==> src/rtl/conv_enc_ctrl.sv <==
// Mask loader, frame buffer and gap-free bit sequencer for the rate-1/2 conv_enc.
// Define CONV_ENC_CTRL_TAIL_EN to append the N-1 zero tail flush to every frame.
module conv_enc_ctrl #(
   parameter int N         = 4,
   parameter int FRAME_MAX = 64,
   parameter int LEN_W     = 7
) (
   input  logic             clk,
   input  logic             reset,
   input  logic             cfg_start,
   input  logic [N-1:0]     cfg_g0,
   input  logic [N-1:0]     cfg_g1,
   output logic             cfg_ok,
   input  logic             frm_start,
   input  logic [LEN_W-1:0] frm_len,
   input  logic             in_valid,
   input  logic             in_data,
   output logic             in_ready,
   output logic             out_valid,
   output logic [1:0]       out_sym,
   output logic             out_last,
   output logic             busy,
   output logic             err,
   output logic             enc_reset,
   output logic [1:0]       enc_load_mask,
   output logic [N-1:0]     enc_mask,
   output logic             enc_data_in,
   input  logic [1:0]       enc_data_out
);

   localparam int AW = (FRAME_MAX > 1) ? $clog2(FRAME_MAX) : 1;

   typedef enum logic [2:0] {IDLE, LD0, LD1, FILL, CLR, RUN, TAIL, DRAIN} state_t;

   state_t           state_reg;
   logic [N-1:0]     g1_reg;
   logic [LEN_W-1:0] len_reg;
   logic [LEN_W-1:0] cnt_reg;
   logic             drv_reg;
   logic             last_reg;
   logic             buf_mem [FRAME_MAX];

   logic wr_en;
   logic len_ok;
   logic last_drive;

   always_comb begin
      wr_en  = (state_reg == FILL) && in_valid && in_ready;
      len_ok = (frm_len != '0) && (frm_len <= LEN_W'(FRAME_MAX));
`ifdef CONV_ENC_CTRL_TAIL_EN
      last_drive = (state_reg == TAIL) && (cnt_reg == LEN_W'(N - 1));
`else
      last_drive = (state_reg == RUN) && (cnt_reg == len_reg);
`endif
   end

   always_ff @(posedge clk) begin
      if (wr_en)
         buf_mem[cnt_reg[AW-1:0]] <= in_data;
   end

   // The encoder output lags its input by one cycle, so capture is keyed off a
   // one-cycle-delayed "was driving" flag rather than the current state.
   always_ff @(posedge clk or negedge reset) begin
      if (!reset) begin
         state_reg     <= IDLE;
         g1_reg        <= '0;
         len_reg       <= '0;
         cnt_reg       <= '0;
         drv_reg       <= 1'b0;
         last_reg      <= 1'b0;
         cfg_ok        <= 1'b0;
         in_ready      <= 1'b0;
         out_valid     <= 1'b0;
         out_sym       <= 2'b00;
         out_last      <= 1'b0;
         busy          <= 1'b0;
         err           <= 1'b0;
         enc_reset     <= 1'b0;
         enc_load_mask <= 2'b00;
         enc_mask      <= '0;
         enc_data_in   <= 1'b0;
      end else begin
         err       <= 1'b0;
         drv_reg   <= (state_reg == RUN) || (state_reg == TAIL);
         last_reg  <= last_drive;
         out_valid <= drv_reg;
         out_last  <= drv_reg & last_reg;
         if (drv_reg)
            out_sym <= enc_data_out;

         case (state_reg)
            IDLE: begin
               enc_reset   <= 1'b0;
               enc_data_in <= 1'b0;
               if (cfg_start) begin
                  g1_reg        <= cfg_g1;
                  enc_mask      <= cfg_g0;
                  enc_load_mask <= 2'b01;
                  busy          <= 1'b1;
                  state_reg     <= LD0;
               end else if (frm_start) begin
                  if (cfg_ok && len_ok) begin
                     len_reg   <= frm_len;
                     cnt_reg   <= '0;
                     in_ready  <= 1'b1;
                     busy      <= 1'b1;
                     state_reg <= FILL;
                  end else begin
                     err <= 1'b1;
                  end
               end
            end
            LD0: begin
               enc_mask      <= g1_reg;
               enc_load_mask <= 2'b10;
               state_reg     <= LD1;
            end
            LD1: begin
               enc_load_mask <= 2'b00;
               cfg_ok        <= 1'b1;
               busy          <= 1'b0;
               state_reg     <= IDLE;
            end
            FILL: begin
               if (wr_en) begin
                  if (cnt_reg == len_reg - LEN_W'(1)) begin
                     cnt_reg     <= '0;
                     in_ready    <= 1'b0;
                     enc_reset   <= 1'b1;
                     enc_data_in <= 1'b0;
                     state_reg   <= CLR;
                  end else begin
                     cnt_reg <= cnt_reg + LEN_W'(1);
                  end
               end
            end
            CLR: begin
               enc_data_in <= buf_mem[cnt_reg[AW-1:0]];
               cnt_reg     <= cnt_reg + LEN_W'(1);
               state_reg   <= RUN;
            end
            RUN: begin
               if (cnt_reg == len_reg) begin
                  enc_data_in <= 1'b0;
`ifdef CONV_ENC_CTRL_TAIL_EN
                  cnt_reg     <= LEN_W'(1);
                  state_reg   <= TAIL;
`else
                  state_reg   <= DRAIN;
`endif
               end else begin
                  enc_data_in <= buf_mem[cnt_reg[AW-1:0]];
                  cnt_reg     <= cnt_reg + LEN_W'(1);
               end
            end
`ifdef CONV_ENC_CTRL_TAIL_EN
            TAIL: begin
               enc_data_in <= 1'b0;
               if (cnt_reg == LEN_W'(N - 1))
                  state_reg <= DRAIN;
               else
                  cnt_reg <= cnt_reg + LEN_W'(1);
            end
`endif
            DRAIN: begin
               enc_reset   <= 1'b0;
               enc_data_in <= 1'b0;
               busy        <= 1'b0;
               state_reg   <= IDLE;
            end
            default: state_reg <= IDLE;
         endcase
      end
   end

endmodule

==> config.mk <==
export PLATFORM = ihp-sg13g2
export DESIGN_NAME = conv_enc_ctrl
export DESIGN_NICKNAME = d
export VERILOG_FILES = /design/src/rtl/conv_enc_ctrl.sv
export SDC_FILE = /design/constraint.sdc
export NUM_CORES = 1
export LEC_CHECK = 0
export ABC_AREA = 1
export BUFFER_PORTS_ARGS = -buffer_cell sg13g2_buf_2
export CAP_MARGIN = 20
export CORE_MARGIN = 17
export CORE_UTILIZATION = 35
export CTS_BUF_LIST = sg13g2_buf_8
export CTS_CLUSTER_DIAMETER = 40
export DETAILED_ROUTE_END_ITERATION = 8
export PLACE_DENSITY_LB_ADDON = 0.12
export SKIP_LAST_GASP = 1
export SYNTH_ARGS = -nofsm -noshare
export SYNTH_HDL_FRONTEND = slang
export SYNTH_SLANG_ARGS = --single-unit
==> constraint.sdc <==
create_clock -name clk -period 1.5 [get_ports clk]
set_input_delay 0.225 -clock clk [delete_from_list [all_inputs] [get_ports clk]]
set_output_delay 0.225 -clock clk [all_outputs]
set_load 0.05 [all_outputs]
==> flow_summary.ini, run 1 <==
[global_routing]
gr-usage-all-layers_pct = 5.996
antenna_found_initial = 0
grt_overflow = 0
grt_max_degree = 17
grt_pass1_wl_mm = 29.58
grt_pass1_vias = 4714

[final_layout]
layout-drive-gt1-share_pct = 19.45
design_area_sq_um = 11890
diodes = 0
area_delta_synth_final_pct = 12.86
largest_reg_flops = 64
final_nets = 890
fin_util_pct = 40.46

[logic_synthesis]
synth_area_per_cell_sq_um = 14.82
yosys-top-cells-count = 224 x nand2_1, 103 x dfrbpq_1, 82 x o21ai_1
yosysSeqAreaShare_pct = 47.88
synthFlopType = dfrbpq_1
syn_inst = 711
synth.distinct_cells = 28
synth_top_area_share_pct = 47.88
yosysMostFrequentCell = nand2_1
synthTopCellsByArea = dfrbpq_1 48%, nand2_1 15%, nand2_2 7.2%
synth_top_cell_by_area = dfrbpq_1
yosysWarnings = 1
ys_ff_latch = 103
syn_area_sq_um = 10540

[critical_path]
cp_slowest_cell = dfrbpq_2
worst_setup_path_start_kind = flip-flop
endpoint_kind = flip-flop
crit_required_ns = 1.62
cp_max_fo = 8
worst-setup-path-type = reg2reg
crit_path_cell_trace = buf_1 -> inv_2 -> nor2_1 -> nor2b_1 -> nor2b_1 -> a21oi_1 -> nand3_1 -> nand2_2 -> nand2_2 -> nor2_2 -> nor2_1
slowest_delay_ns = 0.24
arrival_ns = 1.45

[sta]
finalMaxSlewViolations = 0
min_period_over_period_pct = 88.55
setup_viol_count_final = 0
hold_slack_ns = 0.1627
period_needed_ns = 1.328
fmax_mhz = 752.9
fin_skew_ns = 0.003659
rsz0062_at_grt = true
drv_fanout = 1
hold_viol_final = 0
relSlewSlack_pct = 89.86
tightest_slew_ns = 0.2543

[power]
switching_share_pct = 27.86
ir_worst_vdd_v = 0.01226
pwr-share-comb_pct = 25.5
power.density_nw_per_um2 = 690.4
p_sw_mw = 2.288
p_total_mw = 8.211
p_leak_nw = 1134
internal_power_mw = 5.922
seq_power_share_pct = 55.7
power_frac_clock_pct = 18.9

[die]
start_util_pct = 35.85
core_region_area_sq_um = 29390
die_x_um = 207.5
num_rows = 45
num_io_pins = 39
die_y_um = 207.5
die_area_sq_um = 43060
num_tap_cells = 0

[place]
port_buffers = 38
place_area_sq_um = 11380
dp.final_hpwl_mm = 14.42
gp_congestion = 0.4406

[detailed_routing]
via_per_inst = 5.397
detail_route.wl_per_cell_um = 21.21
wirelength_mm = 18.54
dr.pass1.iters = 4
drtIter0Drc = 184
drc = 0
num_vias = 4717
ant_nets = 0

[clock_network]
clk_latency_ns = 0.24
root_buffer = buf_8
clk_pin_slew_worst_paths_ns = 0.03
cts_made_buffers = 17
clk_path_buf_depth = 2
cts_tree = done
cts_num_sinks = 103
h-tree-depth = 4

[run_status]
status = finished, violations left
violations = max-fanout violations

[job]
maxCapViolCount = 0

[hold_path]
hp-class = in2reg
path summary, 6_finish.rpt:
kind	start	slack [ns]	endpoint	depth (start not counted)
worst max-delay path	cnt_reg[1]	0.17	cnt_reg[2]	11
worst min-delay path	cfg_g1[2]	0.16	g1_reg[2]	3
worst max register to register	cnt_reg[1]	0.17	cnt_reg[2]	11
worst min register to register	last_reg	0.26	out_last	2
max in group asynchronous	reset	0.92	cnt_reg[4]	3
min in group asynchronous	reset	0.23	state_reg[0]	1
critical path, delay by kind of cell (launching register included):
kind	cells	cell delay, ns
and+or+nand+nor	8	0.71
DFF	1	0.24
buffers and inverters	2	0.19
AOI/OAI and AO/OA	1	0.07
layout make-up:
type,instances,area (sq um)
clock buffers,17,401.0
multi-input cells,534,4629
inverters,41,246.8
repair buffers,106,1056
fillers,1917,17500
tie cells,64,464.5
clock inverters,9,48.99
flip-flops and latches,103,5048
through the flow:
step / worst slack [ns] / instances / setup TNS, ns
floorplan: 0.2987 / 774 / 0
global placement: 0.03127 / 842 / 0
detailed placement: 0.03705 / 842 / 0
CTS: 0.09428 / 868 / 0
global route: -0.003951 / 874 / -0.006526
finish: 0.1717 / 874 / 0
repair_timing:
action	CTS	global route
setup buffers	0	6
gates resized for setup	0	5
endpoints found under the setup margin	0	6
hold buffers	0	0
power by group through the flow:
stage          Sequential, mW  Combinational (mW)  Clock [mW]
6_report                 4.57                2.09        1.55
5_1_grt                  4.61                2.34        1.70
4_1_cts                  4.57                2.11        1.60
3_5_place_dp             4.61                2.10           0
3_3_place_gp             4.60                2.10           0
2_1_floorplan            4.74                1.46           0
placed cells by master (no fill, tap or decap), drive strengths merged:
cell type,n
buf,123
xnor2,9
o21ai,82
xor2,1
inv,50
a21o,2
a21oi,20
dfrbpq,103
nand4,2
tiehi,64
nand3,17
nor3,17
nor2b,6
nand2,294
nor2,65
and2,9
nand2b,5
mux2,5
metal layers:
metal	global-route usage [%]	vias to the layer above	wire, um
Metal4	0	0	321
Metal3	9.924	56	8499
Metal2	14.52	2073	9717
Metal5	0	-	0
Metal1	-	2588	-
cells by family after synthesis:
logic type	synth area share, %
buffers and inverters	8.161
AND/OR/NAND/NOR	32.58
XOR/XNOR	1.377
AO/OA/AOI/OAI	9.074
other	0.06887
flip-flops	47.88
multiplexers	0.8609
Power figures use the tool's default switching activity.
==> inputs of run 2 (changes only) <==
- CTS_BUF_LIST: sg13g2_buf_8 -> default
==> run 2 against run 1 <==
  * The run still ends with max-fanout violations unresolved
  * Sequential share of layout area down 1.2 points
  * Combinational power about the same
  * Clock power increased by 57%
  * Worst hold slack lost 0.062 ns
  * Setup slack worse by 0.0075 ns
  * Final cell count unchanged
  * Final area increased by 2.9%
  * Wire length is 0.29% lower
  * Largest cell class unchanged
==> flow_summary.ini, run 2 (synthesis gave the netlist of run 1 again) <==
[run_status]
status = finished, violations left
violations = max-fanout violations

[power]
power.density_nw_per_um2 = 744.5
ir_worst_vdd_v = 0.01661
p_leak_nw = 1124

[detailed_routing]
ant_nets = 0
drc = 0
drtIter0Drc = 190
wirelength_mm = 18.49
via_per_inst = 5.339
dr.pass1.iters = 4
num_vias = 4666
detail_route.wl_per_cell_um = 21.15

[critical_path]
cp_max_fo = 8
arrival_ns = 1.52
reg2reg_from = cnt_reg[1]
endpoint_kind = flip-flop
worst-setup-path-type = reg2reg
r2r_cells = 14
ff2ff_setup_slack_ns = 0.16
worst_setup_path_start_kind = flip-flop
crit_required_ns = 1.68
r2r_end = enc_data_in

[clock_network]
clk_path_buf_depth = 2
root_buffer = buf_8
cts_made_buffers = 17
h-tree-depth = 4
clk_latency_ns = 0.30
clk_pin_slew_worst_paths_ns = 0.03
cts_num_sinks = 103
cts_tree = done

[sta]
tightest_slew_ns = 0.2497
period_needed_ns = 1.336
fmax_mhz = 748.6
finalMaxSlewViolations = 0
rsz0062_at_grt = true
drv_fanout = 1
min_period_over_period_pct = 89.05
fin_skew_ns = 0.004495
relSlewSlack_pct = 90.04
setup_viol_count_final = 0
hold_viol_final = 0
hold_slack_ns = 0.1009

[global_routing]
grt_pass1_vias = 4703
antenna_found_initial = 0
gr-usage-all-layers_pct = 5.992
grt_overflow = 0
grt_max_degree = 17
grt_pass1_wl_mm = 29.63

[final_layout]
diodes = 0
fin_util_pct = 41.64
final_nets = 890
largest_reg_flops = 64
fin_cells = 874
final_cell_mix = 223 x nand2_1, 102 x dfrbpq_1, 82 x o21ai_1
area_delta_synth_final_pct = 16.15
layout-drive-gt1-share_pct = 19.57
layout_commonest_cell = nand2_1

[die]
num_rows = 45
die_x_um = 207.5
die_y_um = 207.5
die_area_sq_um = 43060
num_tap_cells = 0
start_util_pct = 35.85
core_region_area_sq_um = 29390
num_io_pins = 39

[hold_path]
hp-class = in2reg
whs_path_depth = 3
whs_endpoint = g1_reg[2]
min_from = cfg_g1[2]

[place]
dp_cells = 842
gp_congestion = 0.4406
dp.final_hpwl_mm = 14.42
port_buffers = 38

[job]
maxCapViolCount = 0
run 2: cell count changes in the layout (fill, tap and decap cells not counted):
| cell | before | now |
|---|---|---|
| buf_16 | 0 | 16 |
| buf_8 | 28 | 12 |
| buf_2 | 47 | 48 |
| inv_4 | 3 | 2 |
| inv_2 | 4 | 5 |
| buf_1 | 45 | 44 |
run 2: routing by layer:
layer   GRT usage, %  wire length (um)  vias to the layer above
Metal1             -                 -                     2584
Metal3         9.827              8430                       41
Metal4             0               242                        0
Metal5             0                 0                        -
Metal2         14.62              9811                     2041
run 2: repair_timing:
| action | 4_1_cts | 5_1_grt |
|---|---|---|
| resized for setup | 0 | 5 |
| hold buffers | 0 | 0 |
| setup buffers | 0 | 6 |
| endpoints found under the setup margin | 0 | 5 |
run 2: layout make-up:
cell class                      count  area, sq um
Fill cell                        1886        17150
Sequential cell                   103         5048
Multi-Input combinational cell    534         4629
Timing Repair Buffer              106         1058
Clock buffer                       17        749.3
Tie cell                           64        464.5
Inverter                           41        243.1
Clock inverter                      9        48.99
run 2: how the worst max path moves through the flow:
stage,from,end,slack (ns),depth (start not counted)
after floorplan,in_ready,cnt_reg[3],0.30,10
after global placement,frm_len[0],len_reg[3],0.03,8
after detailed placement,frm_len[0],len_reg[2],0.04,8
after CTS,cnt_reg[1],enc_data_in,0.09,14
after global routing,cnt_reg[1],cnt_reg[2],-0.002,11
final,cnt_reg[1],enc_data_in,0.16,14
run 2: power breakdown:
part	switching (mW)	internal, mW
clock	0.826	1.61
sequential	0.219	4.35
combinational	1.37	0.727
total	2.42	6.70
run 2: critical path, cell delays in order, from the launching register on:
cell	delay (ns)
dfrbpq_2	0.24
buf_1	0.13
inv_2	0.06
nor3_2	0.12
buf_2	0.17
nand2_1	0.08
nand2_1	0.05
nor2_1	0.04
nand2_1	0.04
nand2_1	0.06
nand2_1	0.05
nor2_1	0.04
nand2_1	0.05
nand2_1	0.06
nand2_1	0.04
run 2: stage by stage:
stage	cell area (sq um)	setup TNS (ns)	worst slack (ns)	power, mW
finish	12240	0	0.1642	9.113
detailed placement	11380	0	0.03705	6.703
floorplan	11000	0	0.2987	6.198
global route	12240	-0.002439	-0.001732	9.565
global placement	11380	0	0.03127	6.695
CTS	12180	0	0.09373	9.191
==> inputs of run 3 (changes only) <==
- CORE_ASPECT_RATIO: default -> 0.7
==> run 3 against run 2 <==
  * The flow still finishes with violations (max-fanout violations)
  * Setup slack got worse by 0.019 ns
  * Die area up 0.43%
  * First-iteration DRC count is 26% lower
==> flow_summary.ini, run 3 (synthesis gave the netlist of run 1 again) <==
[global_routing]
antenna_found_initial = 0
grt_pass1_vias = 5010
gr-usage-all-layers_pct = 6.345
grt_max_degree = 17
grt_pass1_wl_mm = 31.33
grt_overflow = 0

[final_layout]
final_cell_mix = 223 x nand2_1, 100 x dfrbpq_1, 82 x o21ai_1
final_nets = 893
area_delta_synth_final_pct = 16.60
layout-drive-gt1-share_pct = 20.18
largest_reg_flops = 64
layout_commonest_cell = nand2_1
design_area_sq_um = 12290
diodes = 0

[sta]
setup_viol_count_final = 0
min_period_over_period_pct = 90.31
finalMaxSlewViolations = 0
relSlewSlack_pct = 86.88
tightest_slew_ns = 0.3290
finalWorstSetupSlack_ns = 0.1454
hold_viol_final = 0
period_needed_ns = 1.355
fin_skew_ns = 0.001793
fmax_mhz = 738.2
rsz0062_at_grt = true
drv_fanout = 1

[detailed_routing]
wirelength_mm = 20.29
detail_route.wl_per_cell_um = 23.13
via_per_inst = 5.372
drc = 0
dr.pass1.iters = 4
drtIter0Drc = 140
routedLengthmetal2_mm = 9.459
wl_metal3_mm = 10.71
ant_nets = 0
metal4WireLength_um = 117
num_vias = 4711
dr.max_layer_used = Metal4

[critical_path]
cp_max_fo = 7
path_buf_inv = 2
worstSetupStartpoint = cnt_reg[0]
arrival_ns = 1.53
cpMostUsedCell = nand2_1
endpoint_kind = flip-flop
reg2reg_from = cnt_reg[0]
slowest_delay_ns = 0.22
worst-setup-path-type = reg2reg
crit_path_cell_trace = buf_1 -> nand2_1 -> nor2b_1 -> nand2_1 -> nor2_1 -> nand2_2 -> nand2_1 -> nand2_2 -> nand2_2 -> inv_4 -> nand2_1 -> nand2_1 -> nor2_1
cp_slowest_cell = dfrbpq_2
crit_cells = 13
worst_setup_path_start_kind = flip-flop
crit_family = simple AND/OR/NAND/NOR gates
crit_required_ns = 1.68
r2r_cells = 13

[hold_path]
whs_path_depth = 3
hp-class = in2reg
min_from = cfg_g1[0]

[clock_network]
cts-hold-fix-buffers = 0
h-tree-depth = 4
cts_made_buffers = 17
clk_path_buf_depth = 2
cts_tree = done
clk_latency_ns = 0.30
cts_num_sinks = 103
root_buffer = buf_8
clk_pin_slew_worst_paths_ns = 0.03

[power]
p_leak_nw = 1097
power.density_nw_per_um2 = 753.2
ir_worst_vdd_v = 0.01793

[die]
core_region_area_sq_um = 28930
die_area_sq_um = 43250
num_rows = 37
start_util_pct = 36.42
num_tap_cells = 0
num_io_pins = 39
die_x_um = 241.4
die_y_um = 179.2

[job]
maxCapViolCount = 0

[place]
port_buffers = 38
dp.final_hpwl_mm = 15.89
gp_congestion = 0.4637
dpl_worst_slack_ns = 0.01821
place_area_sq_um = 11410

[run_status]
status = finished, violations left
violations = max-fanout violations
-- run 3: cell count changes in the layout (fill, tap and decap cells not counted), sizes merged --
cell / delta
buf: +3
-- run 3: where the power goes --
group	internal [mW]	total, mW	switching (mW)
logic	0.767	2.22	1.46
registers	4.36	4.57	0.208
clock network	1.61	2.47	0.851
-- run 3: stage by stage --
stage          total power [mW]  util [%]  setup TNS (ns)  std cells  hold slack [ns]
2_1_floorplan             6.198         -               0        774           0.2267
3_3_place_gp              6.736     39.42               0        846           0.2383
3_5_place_dp              6.746     39.42               0        846           0.2459
4_1_cts                   9.260     42.18               0        872          0.07728
5_1_grt                   9.701     42.47        -0.01836        877          0.07774
6_report                  9.255     42.47               0        877           0.1046
-- run 3: cell type report --
type,count,area [sq um]
flip-flops and latches,103,5051
repair buffers,109,1100
tie cells,64,464.5
clock buffers,17,749.3
fillers,1819,16650
inverters,41,243.1
clock inverters,9,48.99
multi-input cells,534,4630
-- run 3: layer usage --
metal   vias to the layer above  track usage, %
Metal3                       35           12.59
Metal5                        -               0
Metal2                     2086           12.70
Metal1                     2590               -
Metal4                        0               0
-- run 3: what timing repair did --
action,in CTS,in global routing
setup buffers,0,5
endpoints found under the setup margin,0,6
gates resized for setup,0,6
-- run 3: path summary, 6_finish.rpt --
check | slack, ns | to
worst min-delay path | 0.10 | g1_reg[0]
max in group asynchronous | 0.91 | len_reg[3]
worst max-delay path | 0.15 | cnt_reg[3]
worst max register to register | 0.15 | cnt_reg[3]
worst min register to register | 0.25 | out_last
min in group asynchronous | 0.16 | state_reg[1]
-- run 3: tightest hold or removal path, stage by stage --
cell and delay, ns:
buf_2 0.05, nor2_1 0.03, a21oi_1 0.03
